$ cat src/rtl/lock_pkg.sv
// Shared types and constants for the electronic-lock code transmitter.
package lock_pkg;

    localparam int CODE_W_DEF = 5;
    localparam logic [CODE_W_DEF-1:0] LOCK_CODE = 5'b01011;

    typedef enum logic [2:0] {
        IDLE,
        GAP,
        SHIFT,
        WAIT_ACK,
        LOCKOUT
    } lock_tx_state_e;

endpackage

$ cat src/rtl/lock_bit_timer.sv
// Bit-period down-counter: bit_tick marks the last clock of every BIT_DIV-clock period.
module lock_bit_timer #(
    parameter int BIT_DIV = 1
) (
    input  logic clk,
    input  logic rstn,
    input  logic load,
    output logic bit_tick
);

    localparam int TW = (BIT_DIV > 1) ? $clog2(BIT_DIV) : 1;

    logic [TW-1:0] cnt_q, cnt_d;

    assign bit_tick = (cnt_q == '0);

    always_comb begin
        cnt_d = cnt_q - 1'b1;
        if (load || bit_tick) cnt_d = TW'(BIT_DIV - 1);
    end

    always_ff @(posedge clk) begin
        if (!rstn) cnt_q <= '0;
        else       cnt_q <= cnt_d;
    end

endmodule

$ cat src/rtl/lock_code_tx.sv
// Serial code transmitter: guard gap, MSB-first code, bounded unlock wait, failure lockout.
module lock_code_tx
    import lock_pkg::*;
#(
    parameter int CODE_W         = CODE_W_DEF,
    parameter int BIT_DIV        = 1,
    parameter int GAP_BITS       = 2,
    parameter int ACK_TIMEOUT    = 8,
    parameter int MAX_FAIL       = 3,
    parameter int LOCKOUT_CYCLES = 64
) (
    input  logic                            clk,
    input  logic                            rstn,
    input  logic [CODE_W-1:0]               code_i,
    input  logic                            code_valid,
    output logic                            code_ready,
    output logic                            ser_out,
    output logic                            ser_active,
    input  logic                            unlock_i,
    output logic                            done,
    output logic                            pass,
    output logic [$clog2(MAX_FAIL+1)-1:0]   fail_cnt,
    output logic                            locked_out
);

    localparam int BC_W = $clog2(((CODE_W > GAP_BITS) ? CODE_W : GAP_BITS) + 1);
    localparam int AC_W = $clog2(ACK_TIMEOUT + 1);
    localparam int LC_W = $clog2(LOCKOUT_CYCLES + 1);
    localparam int FC_W = $clog2(MAX_FAIL + 1);

    lock_tx_state_e    state_q, state_d;
    logic [CODE_W-1:0] shift_q, shift_d;
    logic [BC_W-1:0]   bit_cnt_q, bit_cnt_d;
    logic [AC_W-1:0]   ack_cnt_q, ack_cnt_d;
    logic [LC_W-1:0]   lock_cnt_q, lock_cnt_d;
    logic [FC_W-1:0]   fail_q, fail_d, fail_inc;
    logic              ser_q, ser_d;
    logic              done_q, done_d;
    logic              pass_q, pass_d;
    logic              locked_q, locked_d;
    logic              tmr_load, bit_tick;

    lock_bit_timer #(.BIT_DIV(BIT_DIV)) u_timer (
        .clk      (clk),
        .rstn     (rstn),
        .load     (tmr_load),
        .bit_tick (bit_tick)
    );

    // Blocking ready during the done cycle keeps the next accept at least one cycle after done.
    assign code_ready = (state_q == IDLE) && !done_q;
    assign ser_active = (state_q == GAP) || (state_q == SHIFT);
    assign ser_out    = ser_q;
    assign done       = done_q;
    assign pass       = pass_q;
    assign fail_cnt   = fail_q;
    assign locked_out = locked_q;

    always_comb begin
        state_d    = state_q;
        shift_d    = shift_q;
        bit_cnt_d  = bit_cnt_q;
        ack_cnt_d  = ack_cnt_q;
        lock_cnt_d = lock_cnt_q;
        fail_d     = fail_q;
        done_d     = 1'b0;
        pass_d     = pass_q;
        tmr_load   = 1'b0;
        fail_inc   = (fail_q == FC_W'(MAX_FAIL)) ? fail_q : fail_q + 1'b1;
        case (state_q)
            IDLE: begin
                if (code_valid && code_ready) begin
                    shift_d   = code_i;
                    bit_cnt_d = '0;
                    tmr_load  = 1'b1;
                    state_d   = (GAP_BITS == 0) ? SHIFT : GAP;
                end
            end
            GAP: begin
                if (bit_tick) begin
                    if (bit_cnt_q == BC_W'(GAP_BITS - 1)) begin
                        bit_cnt_d = '0;
                        state_d   = SHIFT;
                    end else begin
                        bit_cnt_d = bit_cnt_q + 1'b1;
                    end
                end
            end
            SHIFT: begin
                if (bit_tick) begin
                    if (bit_cnt_q == BC_W'(CODE_W - 1)) begin
                        ack_cnt_d = '0;
                        state_d   = WAIT_ACK;
                    end else begin
                        shift_d   = shift_q << 1;
                        bit_cnt_d = bit_cnt_q + 1'b1;
                    end
                end
            end
            WAIT_ACK: begin
                if (unlock_i) begin
                    done_d  = 1'b1;
                    pass_d  = 1'b1;
                    fail_d  = '0;
                    state_d = IDLE;
                end else if (ack_cnt_q == AC_W'(ACK_TIMEOUT - 1)) begin
                    done_d = 1'b1;
                    pass_d = 1'b0;
                    fail_d = fail_inc;
                    if (fail_inc == FC_W'(MAX_FAIL)) begin
                        lock_cnt_d = '0;
                        state_d    = LOCKOUT;
                    end else begin
                        state_d = IDLE;
                    end
                end else begin
                    ack_cnt_d = ack_cnt_q + 1'b1;
                end
            end
            LOCKOUT: begin
                if (lock_cnt_q == LC_W'(LOCKOUT_CYCLES - 1)) begin
                    fail_d  = '0;
                    state_d = IDLE;
                end else begin
                    lock_cnt_d = lock_cnt_q + 1'b1;
                end
            end
            default: state_d = IDLE;
        endcase
        // Serial line and lockout flag are registered versions of the next state's outputs.
        ser_d    = (state_d == SHIFT) ? shift_d[CODE_W-1] : 1'b0;
        locked_d = (state_d == LOCKOUT);
    end

    always_ff @(posedge clk) begin
        if (!rstn) begin
            state_q    <= IDLE;
            shift_q    <= '0;
            bit_cnt_q  <= '0;
            ack_cnt_q  <= '0;
            lock_cnt_q <= '0;
            fail_q     <= '0;
            ser_q      <= 1'b0;
            done_q     <= 1'b0;
            pass_q     <= 1'b0;
            locked_q   <= 1'b0;
        end else begin
            state_q    <= state_d;
            shift_q    <= shift_d;
            bit_cnt_q  <= bit_cnt_d;
            ack_cnt_q  <= ack_cnt_d;
            lock_cnt_q <= lock_cnt_d;
            fail_q     <= fail_d;
            ser_q      <= ser_d;
            done_q     <= done_d;
            pass_q     <= pass_d;
            locked_q   <= locked_d;
        end
    end

endmodule

$ cat config.mk
export PLATFORM = asap7
export DESIGN_NAME = lock_code_tx
export DESIGN_NICKNAME = d
export VERILOG_FILES = /design/src/rtl/lock_pkg.sv /design/src/rtl/lock_bit_timer.sv /design/src/rtl/lock_code_tx.sv
export SDC_FILE = /design/constraint.sdc
export NUM_CORES = 1
export LEC_CHECK = 0
export BUFFER_PORTS_ARGS = -buffer_cell BUFx2_ASAP7_75t_R
export CAP_MARGIN = 15
export CELL_PAD_IN_SITES_DETAIL_PLACEMENT = 1
export CELL_PAD_IN_SITES_GLOBAL_PLACEMENT = 1
export CORE_UTILIZATION = 46
export CORNER = BC
export DETAILED_ROUTE_END_ITERATION = 8
export HOLD_SLACK_MARGIN = 10.0
export PLACE_DENSITY = 0.79
export RECOVER_POWER = 50
export SETUP_SLACK_MARGIN = 10.0
export SLEW_MARGIN = 20
export SYNTH_ARGS = -nofsm -noshare
export SYNTH_HDL_FRONTEND = slang
export SYNTH_SLANG_ARGS = --single-unit
$ cat constraint.sdc
# times in ps, capacitances in fF
create_clock -name clk -period 220 [get_ports clk]
set_input_delay 44 -clock clk [delete_from_list [all_inputs] [get_ports clk]]
set_output_delay 44 -clock clk [all_outputs]
set_load 1 [all_outputs]
==> results of run 1 <==
==> power by group <==
part	total (mW)	internal, mW	switching [mW]
clock network	0.0734	0.0188	0.0546
logic	0.0469	0.0224	0.0244
registers	0.202	0.197	0.00434
total	0.322	0.239	0.0833
==> layout by cell type (no fill, tap or decap), drive strengths merged <==
cell,Yosys,routed
AND3,15,15
NOR2,10,10
AO21,9,9
NAND2,5,5
AO22,2,2
INV,32,32
OR5,1,1
OR4,3,3
OR2,4,4
AND2,10,10
TIELO,1,1
NOR3,1,1
AOI211,3,3
OA21,11,11
AND4,6,6
BUF,6,28
AND5,2,2
AOI21,3,3
AO32,11,11
XNOR2,2,2
OR3,3,3
AO221,1,1
OAI21,5,5
OA211,3,3
DFFHQN,28,28
==> kinds of logic after synthesis <==
group	after synthesis	share of synthesized area (%)
AND/OR/NAND/NOR	60	26.05
flip-flops	28	37.99
XOR/XNOR	2	1.493
AO/OA/AOI/OAI	48	25.17
buffers and inverters	38	9.091
other	1	0.2035
==> final timing paths <==
path	from	to	slack, ps
worst min-delay path	code_valid	bit_cnt_q[2]$_SDFFE_PN0P_	25
worst max register to register	locked_out$_SDFF_PN0_	lock_cnt_q[4]$_SDFFE_PN0P_	16
worst max-delay path	state_q[0]$_SDFF_PN0_	ser_active	16
worst min register to register	pass$_SDFFE_PN0P_	pass$_SDFFE_PN0P_	48
==> layout make-up <==
type                    instances  area (um^2)
flip-flops and latches         28        8.209
well taps                      50        1.458
fillers                       349        21.42
multi-input cells             110        11.27
clock buffers                   3       0.2187
repair buffers                 25        1.910
tie cells                       1      0.04374
inverters                      32        1.400
==> timing repair <==
action	4_1_cts	5_1_grt
hold buffers	0	0
resized for setup	2	1
pin swaps	0	0
endpoints found under the hold margin	0	0
setup buffers	4	1
endpoints found under the setup margin	1	1
==> metrics by stage <==
| step | hold slack, ps | instances | setup slack, ps |
|---|---|---|---|
| finish | 24.92 | 249 | 15.54 |
| global route | 24.39 | 249 | 11.05 |
| CTS | 24.98 | 248 | 12.92 |
| detailed placement | 46.59 | 241 | 21.08 |
| global placement | 47.31 | 241 | 24.71 |
| floorplan | 44.36 | 177 | 17.35 |
==> critical path, cell delays in order (launching register included) <==
cell	delay [ps]
DFFHQNx2	51
AND2x2	22
AND2x2	18
OR2x2	18
BUFx2	14
==> registers in the layout (all words and copies together), names as in the netlist, 2 cells and up <==
name / cells
state_q: 2
shift_q: 5
ack_cnt_q: 4
lock_cnt_q: 7
bit_cnt_q: 3
fail_cnt: 2
==> metal layers <==
layer  GRT usage [%]  part of all wire, %  vias to the layer above
M4             2.130                  6.5                        8
M2             13.73                   40                      867
M3             15.31                   52                       58
M1                 -                    -                      661
M7                 0                    0                        -
M5             1.786                  1.4                        0
M6                 0                    0                        0
==> results.json, run 1 <==
{
  "post_drt_wl_per_cell_um": 1.679,
  "postLayoutCellArea_um2": 24.51,
  "setup_viol": 0,
  "area_growth_pct": 14.04,
  "die_h_um": 8.835,
  "wl_m4_um": 27,
  "numCtsBuffers": 3,
  "grt-ovfl-total": 0,
  "synthesis.nets": 186,
  "powerDensity_nw_per_um2": 13130,
  "status": "completed",
  "initial_core_util_pct": 46.79,
  "grt.total_usage_pct": 6.869,
  "diodes": 0,
  "leakagePower_nw": 15.41,
  "setup-tns-final_ps": 0,
  "rows": 25,
  "start_kind": "flip-flop",
  "synth_area_leaders": "DFFHQNx1, INVx1, AND3x1",
  "path_class": "flip-flop to primary output",
  "drt_pass1_iterations": 2,
  "max_cap_viol_count": 0,
  "io_buffers": 16,
  "die-area_um2": 78.06,
  "finalHoldViolCount": 0,
  "hold_class": "primary input to flip-flop",
  "hold_depth": 3,
  "cts_buffer_depth": 2,
  "worstPathRequired_ps": 176,
  "crit_arrival_ps": 160,
  "drc": 0,
  "clk_pin_slew_ps": 32,
  "dr_wl_m3_um": 217,
  "dr.first_iter.drc_count": 37,
  "synth_area_leader_cell": "DFFHQNx1",
  "endpoint_kind": "primary output",
  "fmax_ghz": 4.891,
  "via_per_inst": 6.402,
  "drt-m2-wl_um": 168,
  "dpl.hpwl_um": 314.5,
  "synth_top_cells_by_count": "INVx1, DFFHQNx1, AND3x1",
  "r2r_cells": 6,
  "syn_avg_cell_area_um2": 0.1214,
  "slew_violations": 0,
  "grt_max_degree": 31,
  "synth.distinct_cells": 28,
  "finalPower_mw": 0.3219,
  "vias": 1594,
  "syn_area_um2": 21.49,
  "cp_max_fo": 4,
  "fin_skew_ps": 3.155,
  "finalCritPeriodShare_pct": 92.94,
  "nNetsFinal": 210,
  "die_width_um": 8.835,
  "clock-sinks": 28,
  "ant_nets": 0,
  "clk_latency_ps": 37,
  "gp_congestion": 0.5084,
  "min_period_ps": 204.5,
  "synth_top_area_share_pct": 37.99,
  "grt_pass1_vias": 1573,
  "core_area_um2": 45.93,
  "final_util_pct": 53.37,
  "grt_first_pass_wirelength_um": 687,
  "async_reset_ff_share_pct": 0,
  "yosysWarnings": 1,
  "post-synth-top-count-cell": "INVx1",
  "seq_area_frac_synth_pct": 37.99,
  "peakVddDrop_uv": 2754,
  "io_pins": 17,
  "ys.flop_type": "DFFHQNx1",
  "slew_headroom_pct": 76.29,
  "cts_tree": "done",
  "netlist_instances": 177,
  "wirelength_um": 418,
  "synth-seq-cells": 28,
  "rsz0062_at_grt": "false",
  "cts_root_buffer": "BUFx2",
  "worstMarginPinSlew_ps": 75.87,
  "drive_gt1_share_pct": 30.65,
  "placed_area_um2": 23.95,
  "cts.htree.levels": 1
}
(Power assumes the default switching activity.)
==> inputs of run 2 (changes only) <==
Settings changed: CTS_BUF_LIST set to BUFx16f_ASAP7_75t_R, SETUP_SLACK_MARGIN 10.0 to not set.
==> results.json, run 2 (synthesized netlist as in run 1, its figures left out) <==
{
  "fin_ws_ps": 14.57,
  "setup_viol": 0,
  "rows": 25,
  "rsz0062_at_grt": "false",
  "max_cap_viol_count": 0,
  "dpl_worst_slack_ps": 21.08,
  "start_kind": "flip-flop",
  "cts_buffer_depth": 2,
  "leakagePower_nw": 15.64,
  "clk_latency_ps": 29,
  "min_period_ps": 205.4,
  "grt_pass1_vias": 1543,
  "postCtsHoldBufs": 0,
  "grt-ovfl-total": 0,
  "drc": 0,
  "crit_arrival_ps": 161,
  "grt_first_pass_wirelength_um": 682,
  "seqPwrFrac_pct": 46.2,
  "via_per_inst": 6.406,
  "peakVddDrop_uv": 4586,
  "slew_headroom_pct": 75.82,
  "grt_max_degree": 31,
  "largest_register": "lock_cnt_q",
  "clkPwrFrac_pct": 43.7,
  "post_drt_wl_per_cell_um": 1.705,
  "hold_class": "primary input to flip-flop",
  "cts_tree": "done",
  "finalCritPeriodShare_pct": 93.38,
  "grt.total_usage_pct": 6.869,
  "slew_violations": 0,
  "worstPathRequired_ps": 176,
  "cp_max_fo": 7,
  "die-area_um2": 78.06,
  "final_cell_mix": "INVx1, DFFHQNx1, BUFx2, AND3x1",
  "initial_core_util_pct": 46.79,
  "internal-power_mw": 0.3455,
  "cts_resized": 0,
  "nNetsFinal": 205,
  "pwr-share-comb_pct": 10.1,
  "final_common_cell": "INVx1",
  "setup-tns-final_ps": 0,
  "cts.htree.levels": 1,
  "gp_congestion": 0.5084,
  "drt_pass1_iterations": 4,
  "io_pins": 17,
  "postLayoutCellArea_um2": 24.87,
  "status": "completed",
  "fin_skew_ps": 1.489,
  "area_growth_pct": 15.74,
  "path_class": "flip-flop to primary output",
  "worstMarginPinSlew_ps": 77.38,
  "clock-sinks": 28,
  "drive_gt1_share_pct": 27.84,
  "die_width_um": 8.835,
  "finalHoldViolCount": 0,
  "vias": 1563,
  "wirelength_um": 416,
  "clk_pin_slew_ps": 10,
  "dr.first_iter.drc_count": 47,
  "ant_nets": 0,
  "die_h_um": 8.835,
  "diodes": 0,
  "endpoint_kind": "primary output",
  "fmax_ghz": 4.868,
  "cts_root_buffer": "BUFx16f",
  "cts_setup_buffers": 0,
  "placed_area_um2": 23.95,
  "numCtsBuffers": 3,
  "largest_reg_flops": 7,
  "p_sw_mw": 0.09630,
  "io_buffers": 16,
  "swShare_pct": 21.80,
  "powerDensity_nw_per_um2": 17760,
  "reg_top3": "lock_cnt_q: 7 flops, shift_q: 5 flops, ack_cnt_q: 4 flops",
  "dpl.hpwl_um": 314.5,
  "core_area_um2": 45.93
}
run 2: changes by cell type in the layout (fill, tap and decap cells not counted):
cell,change
BUFx3,-5
AND2x2,-1
BUFx16f,+3
AND2x4,+1
INVx4,+1
BUFx2,-3
DFFHQNx2,-3
DFFHQNx1,+3
INVx1,-1
run 2: metrics by stage:
step                power, mW  utilization (%)  instances  hold WS, ps
floorplan              0.2455                -        177        44.36
global route           0.4486            54.16        244        37.26
finish                 0.4418            54.16        244        37.08
detailed placement     0.2538            52.16        241        46.59
global placement       0.2530            52.16        241        47.31
CTS                    0.4426            54.25        244        36.43
run 2: power by group through the flow:
stage / combinational (mW) / clock, mW / sequential, mW
after global placement: 0.0438 / 0 / 0.209
after detailed placement: 0.0445 / 0 / 0.209
after floorplan: 0.0368 / 0 / 0.209
after global routing: 0.0466 / 0.198 / 0.204
final: 0.0446 / 0.193 / 0.204
after CTS: 0.0447 / 0.193 / 0.204
run 2: layout make-up:
| cell class | instances | area (um^2) |
|---|---|---|
| clock buffer | 3 | 0.9623 |
| fill | 335 | 21.05 |
| inverter | 32 | 1.443 |
| multi-input combinational | 110 | 11.33 |
| sequential | 28 | 8.165 |
| tap | 50 | 1.458 |
| tie | 1 | 0.04374 |
| timing repair buffer | 20 | 1.473 |
run 2: per-layer routing:
metal	up-vias	track usage (%)	wire length (um)
M3	51	15.11	216
M6	0	0	0
M7	-	0	0
M2	853	13.83	168
M1	651	-	-
M4	8	2.290	24
M5	0	1.786	6
run 2: final timing paths:
kind / from / end / slack (ps) / cells past startpoint
hold reg to reg: pass$_SDFFE_PN0P_ / pass$_SDFFE_PN0P_ / 46 / 2
setup reg to reg: locked_out$_SDFF_PN0_ / lock_cnt_q[3]$_SDFFE_PN0P_ / 26 / 5
hold / removal: unlock_i / fail_cnt[1]$_SDFFE_PN0P_ / 37 / 3
setup / recovery: locked_out$_SDFF_PN0_ / ser_active / 15 / 4
run 2: worst max-delay path: stages, from the launching register on:
cell	delay (ps)
DFFHQNx1	55
AND2x2	26
AND2x2	18
OR2x2	18
BUFx2	14
==> inputs of run 3 (changes only) <==
Settings changed: RECOVER_POWER 50 to not set.
==> results.json, run 3 (synthesized netlist as in run 1, its figures left out) <==
{
  "clk_pin_slew_ps": 9,
  "postLayoutCellArea_um2": 24.92,
  "cts_setup_buffers": 0,
  "postCtsHoldBufs": 0,
  "clkPwrFrac_pct": 43.6,
  "slew_headroom_pct": 76.47,
  "peakVddDrop_uv": 4569,
  "swShare_pct": 21.68,
  "die_h_um": 8.835,
  "internal-power_mw": 0.3456,
  "fmax_ghz": 4.866,
  "fill_cells": 336,
  "wirelength_um": 416,
  "grt.total_usage_pct": 6.869,
  "start_kind": "flip-flop",
  "finalPower_mw": 0.4412,
  "area_growth_pct": 15.94,
  "worstPathRequired_ps": 176,
  "setup-tns-final_ps": 0,
  "die_width_um": 8.835,
  "fin_skew_ps": 1.547,
  "grt_first_pass_wirelength_um": 682,
  "cts_resized": 0,
  "gp_congestion": 0.5084,
  "initial_core_util_pct": 46.79,
  "cts_buffer_depth": 2,
  "reg_top3": "lock_cnt_q: 7 flops, shift_q: 5 flops, ack_cnt_q: 4 flops",
  "grt_max_degree": 31,
  "cts_root_buffer": "BUFx16f",
  "die-area_um2": 78.06,
  "final_common_cell": "INVx1",
  "drt_pass1_iterations": 3,
  "rsz0062_at_grt": "false",
  "largest_register": "lock_cnt_q",
  "min_period_ps": 205.5,
  "cp_max_fo": 7,
  "cts.htree.levels": 1,
  "io_pins": 17,
  "p_sw_mw": 0.09566,
  "dpl.hpwl_um": 314.5,
  "crit_arrival_ps": 162,
  "multiInputGateArea_um2": 11.33,
  "rows": 25,
  "finalCritPeriodShare_pct": 93.41,
  "path_class": "flip-flop to primary output",
  "status": "completed",
  "nNetsFinal": 205,
  "vias": 1549,
  "diodes": 0,
  "drive_gt1_share_pct": 27.84,
  "core_area_um2": 45.93,
  "setup_viol": 0,
  "pwr-share-comb_pct": 10.1,
  "final_cell_mix": "INVx1, DFFHQNx1, BUFx2, AND3x1",
  "slew_violations": 0,
  "endpoint_kind": "primary output",
  "hold_class": "primary input to flip-flop",
  "cts_tree": "done",
  "leakagePower_nw": 15.76,
  "max_cap_viol_count": 0,
  "powerDensity_nw_per_um2": 17710,
  "ant_nets": 0,
  "clk_latency_ps": 29,
  "grt_pass1_vias": 1543,
  "clock-sinks": 28,
  "seqCellArea_um2": 8.165,
  "seqPwrFrac_pct": 46.3,
  "grt-ovfl-total": 0,
  "finalHoldViolCount": 0,
  "placed_area_um2": 23.95,
  "io_buffers": 16,
  "worstMarginPinSlew_ps": 75.29,
  "largest_reg_flops": 7,
  "drc": 0,
  "post_drt_wl_per_cell_um": 1.705,
  "dr.first_iter.drc_count": 39,
  "via_per_inst": 6.348,
  "numCtsBuffers": 3
}
[run 3: final timing paths]
kind | startpoint | slack [ps] | cells after the start | endpoint
worst max register to register | locked_out$_SDFF_PN0_ | 25 | 5 | lock_cnt_q[3]$_SDFFE_PN0P_
worst min register to register | pass$_SDFFE_PN0P_ | 46 | 2 | pass$_SDFFE_PN0P_
worst max-delay path | locked_out$_SDFF_PN0_ | 15 | 4 | ser_active
worst min-delay path | unlock_i | 37 | 3 | fail_cnt[1]$_SDFFE_PN0P_
[run 3: metrics by stage]
| stage | util (%) | instances | worst slack, ps | hold slack [ps] |
|---|---|---|---|---|
| floorplan | - | 177 | 17.35 | 44.36 |
| global placement | 52.16 | 241 | 24.71 | 47.31 |
| detailed placement | 52.16 | 241 | 21.08 | 46.59 |
| CTS | 54.25 | 244 | 14.38 | 36.43 |
| global route | 54.25 | 244 | 10.60 | 37.15 |
| finish | 54.25 | 244 | 14.50 | 37.08 |
[run 3: worst max-delay path: stages, from the launching register on]
cell	delay [ps]
DFFHQNx1	56
AND2x2	26
AND2x2	18
OR2x2	18
BUFx2	14
[run 3: routing by layer]
layer / routed length (um) / vias to the layer above / global-route usage (%) / part of all wire [%]
M5: 6 / 0 / 1.786 / 1.4
M3: 215 / 50 / 15.11 / 52
M4: 26 / 8 / 2.290 / 6.3
M1: - / 651 / - / -
M2: 167 / 840 / 13.83 / 40
M7: 0 / - / 0 / 0
M6: 0 / 0 / 0 / 0
[run 3: layout make-up]
cell class	count	share of cell area, %
clock buffer	3	3.862
inverter	32	5.793
multi-input combinational	110	45.47
sequential	28	32.77
tap	50	5.851
tie	1	0.1755
timing repair buffer	20	6.085
[run 3: power groups by stage]
stage | clock network, mW | registers [mW] | logic [mW]
CTS | 0.193 | 0.204 | 0.0447
finish | 0.192 | 0.204 | 0.0446
global placement | 0 | 0.209 | 0.0438
global route | 0.198 | 0.204 | 0.0467
detailed placement | 0 | 0.209 | 0.0445
floorplan | 0 | 0.209 | 0.0368
